$ cat config.mk
export PLATFORM = ihp-sg13g2
export DESIGN_NAME = memory_clear_sequencer
export DESIGN_NICKNAME = d
export VERILOG_FILES = /design/src/rtl/memory_clear_sequencer.sv
export SDC_FILE = /design/constraint.sdc
export NUM_CORES = 1
export LEC_CHECK = 0
export BUFFER_PORTS_ARGS = -buffer_cell sg13g2_buf_2
export CORE_MARGIN = 18
export CORE_UTILIZATION = 40
export CTS_CLUSTER_SIZE = 7
export DETAILED_ROUTE_END_ITERATION = 10
export PLACE_DENSITY_LB_ADDON = 0.15
export REMOVE_ABC_BUFFERS = 1
export SYNTH_ARGS = -nofsm -noshare
export SYNTH_HDL_FRONTEND = slang
export SYNTH_SLANG_ARGS = --single-unit
$ cat constraint.sdc
create_clock -name clk -period 1.8 [get_ports clk]
set_clock_uncertainty 0.05 [all_clocks]
set_input_delay 0.27 -clock clk [delete_from_list [all_inputs] [get_ports clk]]
set_output_delay 0.27 -clock clk [all_outputs]
set_load 0.01 [all_outputs]
$ cat src/rtl/memory_clear_sequencer.sv
// Sweeps a block RAM with FILL_VALUE once upstream reset/init allows it, then reports ready.
// Extra passes run on clearRequest; losing rst/isInitialized aborts back to HOLD.
//
// state    | meaning
// ---------+-----------------------------------------------------------
// ST_HOLD  | upstream not ready (or just reset); no writes, not ready
// ST_CLEAR | one write per cycle, address 0..DEPTH-1
// ST_DONE  | memory fully cleared, ready=1, waiting for clearRequest
module memory_clear_sequencer #(
   parameter int                    ADDR_WIDTH = 10,
   parameter int                    DEPTH      = 1024,
   parameter int                    DATA_WIDTH = 32,
   parameter logic [DATA_WIDTH-1:0] FILL_VALUE = '0
) (
   input  logic                  clk,
   input  logic                  resetn,
   input  logic                  rst,
   input  logic                  isInitialized,
   input  logic                  clearRequest,
   output logic                  memWriteEnable,
   output logic [ADDR_WIDTH-1:0] memAddr,
   output logic [DATA_WIDTH-1:0] memWriteData,
   output logic                  busy,
   output logic                  ready,
   output logic [7:0]            passCount
);

   typedef enum logic [1:0] {ST_HOLD, ST_CLEAR, ST_DONE} state_t;

   localparam logic [ADDR_WIDTH-1:0] LAST_ADDR = ADDR_WIDTH'(DEPTH - 1);

   state_t                  state_q, state_d;
   logic                    we_q, we_d;
   logic [ADDR_WIDTH-1:0]   addr_q, addr_d;
   logic                    busy_q, busy_d;
   logic                    ready_q, ready_d;
   logic                    pending_q, pending_d;
   logic [7:0]              pass_cnt_q, pass_cnt_d;
   logic                    go;

   assign go = !rst && isInitialized;

   always_ff @(posedge clk) begin
      if (!resetn) begin
         state_q    <= ST_HOLD;
         we_q       <= 1'b0;
         addr_q     <= '0;
         busy_q     <= 1'b0;
         ready_q    <= 1'b0;
         pending_q  <= 1'b0;
         pass_cnt_q <= 8'd0;
      end else begin
         state_q    <= state_d;
         we_q       <= we_d;
         addr_q     <= addr_d;
         busy_q     <= busy_d;
         ready_q    <= ready_d;
         pending_q  <= pending_d;
         pass_cnt_q <= pass_cnt_d;
      end
   end

   always_comb begin
      state_d    = state_q;
      we_d       = we_q;
      addr_d     = addr_q;
      busy_d     = busy_q;
      ready_d    = ready_q;
      pending_d  = pending_q;
      pass_cnt_d = pass_cnt_q;
      // Abort outranks pass completion and requests; the partial pass is not counted.
      if (!go) begin
         state_d   = ST_HOLD;
         we_d      = 1'b0;
         addr_d    = '0;
         busy_d    = 1'b0;
         ready_d   = 1'b0;
         pending_d = 1'b0;
      end else begin
         case (state_q)
            ST_HOLD: begin
               state_d = ST_CLEAR;
               we_d    = 1'b1;
               addr_d  = '0;
               busy_d  = 1'b1;
               ready_d = 1'b0;
            end
            ST_CLEAR: begin
               if (addr_q == LAST_ADDR) begin
                  if (pass_cnt_q != 8'hFF) pass_cnt_d = pass_cnt_q + 8'd1;
                  addr_d = '0;
                  // A request arriving on the completing edge is dropped: completion wins.
                  if (pending_q) begin
                     pending_d = 1'b0;
                  end else begin
                     state_d = ST_DONE;
                     we_d    = 1'b0;
                     busy_d  = 1'b0;
                     ready_d = 1'b1;
                  end
               end else begin
                  addr_d = addr_q + ADDR_WIDTH'(1);
                  if (clearRequest) pending_d = 1'b1;
               end
            end
            ST_DONE: begin
               if (clearRequest) begin
                  state_d = ST_CLEAR;
                  we_d    = 1'b1;
                  addr_d  = '0;
                  busy_d  = 1'b1;
                  ready_d = 1'b0;
               end
            end
            default: begin
               state_d   = ST_HOLD;
               we_d      = 1'b0;
               addr_d    = '0;
               busy_d    = 1'b0;
               ready_d   = 1'b0;
               pending_d = 1'b0;
            end
         endcase
      end
   end

   assign memWriteEnable = we_q;
   assign memAddr        = addr_q;
   assign memWriteData   = FILL_VALUE;
   assign busy           = busy_q;
   assign ready          = ready_q;
   assign passCount      = pass_cnt_q;

endmodule

==> flow_metrics.env, run 1 <==
export IMPL_timing_slew_headroom_pct=84.63
export IMPL_core_area_mm2=0.005343
export IMPL_hold_viol=0
export IMPL_ys_ff_latch=21
export IMPL_clock_latency_ps=190
export IMPL_cts_sink_count=21
export IMPL_synthCells=155
export IMPL_max_freq_mhz=717.2
export IMPL_h_tree_depth=2
export IMPL_fp_dieW_um=110.7
export IMPL_cp_endpoint="passCount[6]"
export IMPL_path_class="reg -> reg"
export IMPL_power_density_mw_per_mm2=331.4
export IMPL_final_antenna_net_count=0
export IMPL_hold_ws_ps=217.2
export IMPL_worstPathArrival_ps=1420
export IMPL_wl_metal4_um=53
export IMPL_dr_pass1_iters=4
export IMPL_worst_setup_path_start_kind="register"
export IMPL_pre_cts_ws_ps=402.9
export IMPL_num_vias=993
export IMPL_antenna_found_initial=0
export IMPL_cts_clk_slew_worst_paths_ps=40
export IMPL_rrSetupSlack_ps=410
export IMPL_post_cts_setup_buffer_count=0
export IMPL_final_min_clock_period_ps=1394
export IMPL_grt_pass1_wl_mm=6.616
export IMPL_seq_area_frac_synth_pct=46.06
export IMPL_drv_fanout=0
export IMPL_startpoint="memAddr[4]"
export IMPL_fillers=324
export IMPL_taps=0
export IMPL_wl_metal3_mm=1.931
export IMPL_drive_gt1_share_pct=15.53
export IMPL_wl_per_cell_um=20.32
export IMPL_syn2layout_area_growth_pct=19.98
export IMPL_synth_area_mm2=0.002234
export IMPL_wirelength_mm=4.185
export IMPL_antenna_cells=0
export IMPL_cp_data_required_time_ps=1830
export IMPL_dieArea_mm2=0.01226
export IMPL_cts_tree="built"
export IMPL_clockRootBuffer="buf_4"
export IMPL_worst_pin_slew_ps=385.4
export IMPL_viasPerCell=4.820
export IMPL_leakage_nw=172.1
export IMPL_rows=19
export IMPL_clockBufferDepth=2
export IMPL_dp_hpwl_mm=3.462
export IMPL_track_usage_pct=5.027
export IMPL_io_pins=58
export IMPL_vdd_ir_drop_max_uv=1824
export IMPL_synth_avg_cell_area_um2=14.41
export IMPL_rsz0062_at_grt="false"
export IMPL_maxSlewViolCount=0
export IMPL_cap_violations=0
export IMPL_fin_crit_sh_pct=77.46
export IMPL_setup_viol=0
export IMPL_status="finished, final reports clean"
export IMPL_reg2regPathDepth=5
export IMPL_drtIter0Drc=60
export IMPL_crit_path_end_kind="register"
export IMPL_start_util_pct=41.80
export IMPL_hp_class="in -> reg"
export IMPL_die_h_um=110.7
export IMPL_cts_resized_gates=0
export IMPL_regToRegEndpoint="passCount[6]"
export IMPL_hold_buffers=0
export IMPL_grt_max_degree=9
export IMPL_r2r_start="memAddr[4]"
export IMPL_layout_setup_ws_ps=405.7
export IMPL_fin_nets=210
export IMPL_place_congestion=0.5653
export IMPL_drc=0
export IMPL_crit_fanout=5
export IMPL_io_buffers=25
export IMPL_ys_warn_count=1
export IMPL_grt_pass1_vias=1012
export IMPL_hold_depth=2
export IMPL_final_core_util_pct=50.15
export IMPL_yosysUniqueCellTypes=28
export IMPL_metal2_length_mm=2.199
export IMPL_cts_buffers=5
export IMPL_tns_ps=0
export IMPL_grt_overflow_total=0
[cell type report]
class | count | area (µm²) | share of cell area [%]
sequential | 21 | 1029 | 38.39
multi-input combinational | 89 | 892.7 | 33.31
tie | 53 | 384.7 | 14.35
timing repair buffer | 27 | 241.3 | 9.005
clock buffer | 5 | 72.58 | 2.708
inverter | 8 | 43.55 | 1.625
clock inverter | 3 | 16.33 | 0.6093
[cell usage in the layout (no fill, tap or decap), drive strengths merged]
cell,synthesis,layout
a21o,2,2
a21oi,7,7
a221oi,1,1
a22oi,1,1
and2,5,5
and3,1,1
buf,35,32
dfrbpq,21,21
inv,8,11
mux2,3,3
nand2,7,7
nand2b,1,1
nand3,7,7
nand3b,2,2
nand4,5,5
nor2,16,16
nor2b,9,9
nor3,5,5
nor4,2,2
o21ai,4,4
or2,2,2
or3,1,1
tiehi,1,21
tielo,1,32
xnor2,6,6
xor2,2,2
[registers in the layout, indices dropped and copies added, names as in the netlist]
signal	cells
memAddr	10
state_q	2
pending_q	1
passCount	8
[how the worst min path moves through the flow]
stage | start | end
floorplan | passCount[7] | passCount[7]
global placement | passCount[7] | passCount[7]
detailed placement | passCount[7] | passCount[7]
CTS | resetn | passCount[3]
global route | resetn | passCount[3]
finish | resetn | passCount[3]
[cell usage after synthesis, drive strengths merged]
library cell  number  area (µm²)
o21ai              4       36.29
xnor2              6       87.09
and3               1       12.70
dfrbpq            21        1029
buf               35       254.0
a21o               2       25.40
mux2               3       54.43
tiehi              1       7.258
a21oi              7       63.50
or3                1       12.70
nand2b             1       9.072
nor4               2       32.66
xor2               2       29.03
nor2              16       116.1
tielo              1       7.258
inv                8       43.55
nand3b             2       25.40
nand3              7       63.50
or2                2       18.14
and2               5       45.36
nand4              5       54.43
nor3               5       45.36
nand2              7       50.80
nor2b              9       85.28
a221oi             1       14.52
a22oi              1       10.85
[critical path, stage by stage, from the launching register on]
cell	delay, ps
dfrbpq_1	220
nand3_1	190
or3_1	240
nor4_2	260
nand4_1	180
mux2_1	160
[cell families after synthesis]
| group | Yosys count | share of synthesized area (%) |
|---|---|---|
| and+or+nand+nor | 63 | 25.59 |
| buffers and inverters | 43 | 13.32 |
| DFF | 21 | 46.06 |
| AOI/OAI and AO/OA | 15 | 6.741 |
| xor gates and xnor gates | 8 | 5.199 |
| muxes | 3 | 2.437 |
| other | 2 | 0.6499 |
[metrics by stage]
stage                     area, µm²  total power, mW  instances
after CTS                      2680           0.8928        206
after global placement         2591           0.6746        198
after floorplan                2350           0.6655        171
after global routing           2680           0.9264        206
final                          2680           0.8881        206
after detailed placement       2591           0.6750        198
[power by group]
part,total (mW),internal [mW],switching (mW)
registers,0.632,0.631,0.000706
clock network,0.217,0.107,0.110
logic,0.0394,0.00826,0.0312
[metal layers]
layer / part of all wire, % / vias up / GRT usage [%]
Metal2: 53 / 437 / 12.85
Metal5: 0 / - / 0
Metal4: 1.3 / 0 / 0
Metal3: 46 / 12 / 7.893
Metal1: - / 544 / -
Power figures use the tool's default switching activity.
==> inputs of run 2 (changes only) <==
==> constraint.sdc (replaced) <==
create_clock -name clk -period 1.4 [get_ports clk]
set_clock_uncertainty 0.05 [all_clocks]
set_input_delay 0.21 -clock clk [delete_from_list [all_inputs] [get_ports clk]]
set_output_delay 0.21 -clock clk [all_outputs]
set_load 0.01 [all_outputs]
==> flow_metrics.env, run 2 (synthesis gave the netlist of run 1 again) <==
export IMPL_status="finished, final reports clean"
export IMPL_top_layer="Metal4"
export IMPL_viasPerCell=4.700
export IMPL_cts_tree="built"
export IMPL_die_h_um=110.7
export IMPL_metal2_length_mm=2.191
export IMPL_final_min_clock_period_ps=1285
export IMPL_num_vias=1001
export IMPL_rrSetupSlack_ps=110
export IMPL_power_density_mw_per_mm2=416.2
export IMPL_path_class="reg -> reg"
export IMPL_final_core_util_pct=51.14
export IMPL_fillers=324
export IMPL_worst_pin_slew_ps=431.6
export IMPL_hold_ws_ps=154.6
export IMPL_dp_hpwl_mm=3.437
export IMPL_maxSlewViolCount=0
export IMPL_largest_reg_flops=10
export IMPL_fp_dieW_um=110.7
export IMPL_tns_ps=0
export IMPL_crit_fanout=6
export IMPL_grt_max_degree=9
export IMPL_hp_class="in -> reg"
export IMPL_vdd_ir_drop_max_uv=2201
export IMPL_r2r_start="state_q[1]"
export IMPL_holdPathEnd="passCount[3]"
export IMPL_hold_viol=0
export IMPL_track_usage_pct=5.060
export IMPL_clockRootBuffer="buf_4"
export IMPL_cts_sink_count=21
export IMPL_timing_slew_headroom_pct=82.79
export IMPL_io_pins=58
export IMPL_dieArea_mm2=0.01226
export IMPL_cts_buffers=5
export IMPL_final_area_mm2=0.002732
export IMPL_min_from="resetn"
export IMPL_leakage_nw=169.8
export IMPL_antenna_cells=0
export IMPL_multi_input_area_um2=892.7
export IMPL_clock_latency_ps=190
export IMPL_cp_data_required_time_ps=1430
export IMPL_grt_pass1_vias=1029
export IMPL_max_freq_mhz=778.2
export IMPL_io_buffers=25
export IMPL_final_common_cell="tielo"
export IMPL_drtIter0Drc=85
export IMPL_regToRegEndpoint="passCount[6]"
export IMPL_wl_metal4_um=68
export IMPL_drv_fanout=0
export IMPL_drc=0
export IMPL_hold_buffers=0
export IMPL_setup_viol=0
export IMPL_antenna_found_initial=0
export IMPL_fin_crit_sh_pct=91.79
export IMPL_cts_clk_slew_worst_paths_ps=40
export IMPL_pre_cts_ws_ps=132.1
export IMPL_reg2regPathDepth=5
export IMPL_syn2layout_area_growth_pct=22.34
export IMPL_crit_path_end_kind="register"
export IMPL_start_util_pct=41.80
export IMPL_fin_nets=217
export IMPL_wl_per_cell_um=19.66
export IMPL_clockBufferDepth=2
export IMPL_cap_violations=0
export IMPL_place_inst=203
export IMPL_place_area_mm2=0.002627
export IMPL_wl_metal3_mm=1.928
export IMPL_grt_pass1_wl_mm=6.717
export IMPL_taps=0
export IMPL_grt_overflow_total=0
export IMPL_place_congestion=0.5655
export IMPL_rsz0062_at_grt="false"
export IMPL_h_tree_depth=2
export IMPL_power_mw=1.137
export IMPL_core_area_mm2=0.005343
export IMPL_ff_latch_area_mm2=0.001029
export IMPL_hold_depth=2
export IMPL_worstPathArrival_ps=1310
export IMPL_wirelength_mm=4.188
export IMPL_worst_setup_path_start_kind="register"
export IMPL_final_cell_mix="tielo, buf_2, dfrbpq_1, tiehi, nor2_1"
export IMPL_final_antenna_net_count=0
export IMPL_final_cells=213
export IMPL_dr_pass1_iters=4
export IMPL_layout_setup_ws_ps=114.9
export IMPL_rows=19
export IMPL_drive_gt1_share_pct=15.49
run 2: repair_timing:
item                       CTS  global route
gates resized for setup      0             1
setup endpoints to repair    0             3
setup buffers                0             2
run 2: worst max path at each step:
stage               startpoint      endpoint  slack [ps]  depth (start not counted)
floorplan           memAddr[4]  passCount[6]          90                          5
global placement    memAddr[0]  passCount[6]         170                          5
detailed placement  memAddr[0]  passCount[3]         130                          6
CTS                 memAddr[0]  passCount[3]         120                          6
global route        state_q[1]  passCount[3]           6                          6
finish              state_q[1]  passCount[6]         110                          5
run 2: cell type report:
cell class                 count  area share (%)
tie                           53           14.08
clock inverter                 3          0.5976
sequential                    21           37.65
inverter                       8           1.594
multi-input combinational     89           32.67
clock buffer                   5           2.656
timing repair buffer          34           10.76
run 2: worst max-delay path: stages (launching register included):
cell and delay, ps:
dfrbpq_1 240, nor2b_2 140, nand4_1 200, nor4_2 210, nand4_1 170, mux2_1 160
run 2: routing by layer:
layer   track usage (%)  vias to the layer above
Metal4                0                        0
Metal1                -                      561
Metal2            12.73                      428
Metal5                0                        -
Metal3            8.099                       12
run 2: report_power, final:
| group | switching (mW) | internal [mW] | total (mW) |
|---|---|---|---|
| Clock | 0.136 | 0.138 | 0.274 |
| Sequential | 0.000890 | 0.811 | 0.812 |
| Combinational | 0.0400 | 0.0110 | 0.0510 |
| Total | 0.177 | 0.960 | 1.14 |
==> inputs of run 3 (changes only) <==
--- a/config.mk
+++ b/config.mk
@@ -5,11 +5,11 @@
 export SDC_FILE = /design/constraint.sdc
 export NUM_CORES = 1
 export LEC_CHECK = 0
-export BUFFER_PORTS_ARGS = -buffer_cell sg13g2_buf_2
 export CORE_MARGIN = 18
 export CORE_UTILIZATION = 40
 export CTS_CLUSTER_SIZE = 7
 export DETAILED_ROUTE_END_ITERATION = 10
+export DONT_BUFFER_PORTS = 1
 export PLACE_DENSITY_LB_ADDON = 0.15
 export REMOVE_ABC_BUFFERS = 1
 export SYNTH_ARGS = -nofsm -noshare
==> flow_metrics.env, run 3 (synthesis gave the netlist of run 1 again) <==
export IMPL_grt_overflow_total=0
export IMPL_leakage_nw=178.8
export IMPL_worstPathArrival_ps=1300
export IMPL_final_common_cell="tielo"
export IMPL_place_congestion=0.5668
export IMPL_die_h_um=110.7
export IMPL_drive_gt1_share_pct=4.082
export IMPL_dp_hpwl_mm=3.466
export IMPL_clockBufferDepth=2
export IMPL_r2r_start="memAddr[2]"
export IMPL_cap_violations=0
export IMPL_drtIter0Drc=68
export IMPL_timing_slew_headroom_pct=90.35
export IMPL_fin_nets=200
export IMPL_worst_pin_slew_ps=242.1
export IMPL_wirelength_mm=4.185
export IMPL_max_freq_mhz=782.9
export IMPL_holdPathEnd="passCount[3]"
export IMPL_clockRootBuffer="buf_4"
export IMPL_rsz0062_at_grt="false"
export IMPL_min_from="resetn"
export IMPL_core_area_mm2=0.005343
export IMPL_vdd_ir_drop_max_uv=1998
export IMPL_start_util_pct=41.80
export IMPL_antenna_found_initial=0
export IMPL_cts_buffers=5
export IMPL_taps=0
export IMPL_fin_crit_sh_pct=91.24
export IMPL_dr_pass1_iters=4
export IMPL_layout_setup_ws_ps=122.7
export IMPL_hold_depth=1
export IMPL_dieArea_mm2=0.01226
export IMPL_cts_clk_slew_worst_paths_ps=40
export IMPL_antenna_cells=0
export IMPL_io_pins=58
export IMPL_h_tree_depth=2
export IMPL_wl_per_cell_um=21.35
export IMPL_cts_resized_gates=0
export IMPL_grt_max_degree=14
export IMPL_track_usage_pct=4.951
export IMPL_io_buffers=0
export IMPL_syn2layout_area_growth_pct=14.78
export IMPL_setup_viol=0
export IMPL_crit_fanout=5
export IMPL_cts_tree="built"
export IMPL_final_min_clock_period_ps=1277
export IMPL_crit_path_end_kind="register"
export IMPL_path_class="reg -> reg"
export IMPL_tns_ps=0
export IMPL_viasPerCell=4.842
export IMPL_grt_pass1_wl_mm=6.451
export IMPL_num_vias=949
export IMPL_hold_viol=0
export IMPL_grt_pass1_vias=946
export IMPL_cts_sink_count=21
export IMPL_pre_cts_ws_ps=121.6
export IMPL_rows=19
export IMPL_status="finished, final reports clean"
export IMPL_drv_fanout=0
export IMPL_cp_data_required_time_ps=1430
export IMPL_regToRegEndpoint="passCount[6]"
export IMPL_hold_buffers=0
export IMPL_power_density_mw_per_mm2=441.8
export IMPL_clock_latency_ps=190
export IMPL_post_cts_setup_buffer_count=0
export IMPL_drc=0
export IMPL_worst_setup_path_start_kind="register"
export IMPL_largest_reg_flops=10
export IMPL_fp_dieW_um=110.7
export IMPL_rrSetupSlack_ps=120
export IMPL_final_antenna_net_count=0
export IMPL_reg2regPathDepth=5
export IMPL_final_cell_mix="tielo, dfrbpq_1, tiehi"
export IMPL_hp_class="in -> reg"
export IMPL_maxSlewViolCount=0
export IMPL_startpoint="memAddr[2]"
## run 3: per-layer routing
layer,global-route usage (%),vias up,routed length [µm]
Metal3,8.099,8,1982
Metal5,0,-,0
Metal1,-,523,-
Metal2,12.22,418,2142
Metal4,0,0,60
## run 3: metrics by stage
stage | util, % | hold WS [ps] | std cells | cell area, µm² | total power, mW
after floorplan | - | 246.5 | 171 | 2350 | 0.8556
after global placement | 46.32 | 253.6 | 188 | 2475 | 0.8589
after detailed placement | 46.32 | 254.1 | 188 | 2475 | 0.8590
after CTS | 47.98 | 50.14 | 196 | 2564 | 1.137
after global routing | 47.98 | 38.98 | 196 | 2564 | 1.180
final | 47.98 | 54.87 | 196 | 2564 | 1.133
## run 3: worst max-delay path by stage
stage	cells past startpoint	end
2_1_floorplan	5	passCount[6]
3_3_place_gp	5	passCount[6]
3_5_place_dp	5	passCount[6]
4_1_cts	5	passCount[6]
5_1_grt	5	passCount[6]
6_report	5	passCount[6]
## run 3: final cells by class
type	count	area [µm²]
fill	328	2780
sequential	21	1029
multi-input combinational	89	892.7
tie	53	384.7
timing repair buffer	17	125.2
clock buffer	5	72.58
inverter	8	43.55
clock inverter	3	16.33
## run 3: critical path, cell delays in order, from the launching register on
cell	delay [ps]
dfrbpq_1	190
nand3_1	120
or3_1	210
nor4_2	260
nand4_1	180
mux2_1	160
## run 3: power breakdown
group	internal, mW	switching (mW)	total (mW)
Combinational	0.00651	0.0362	0.0427
Sequential	0.811	0.000558	0.812
Clock	0.138	0.140	0.278
Total	0.956	0.177	1.13
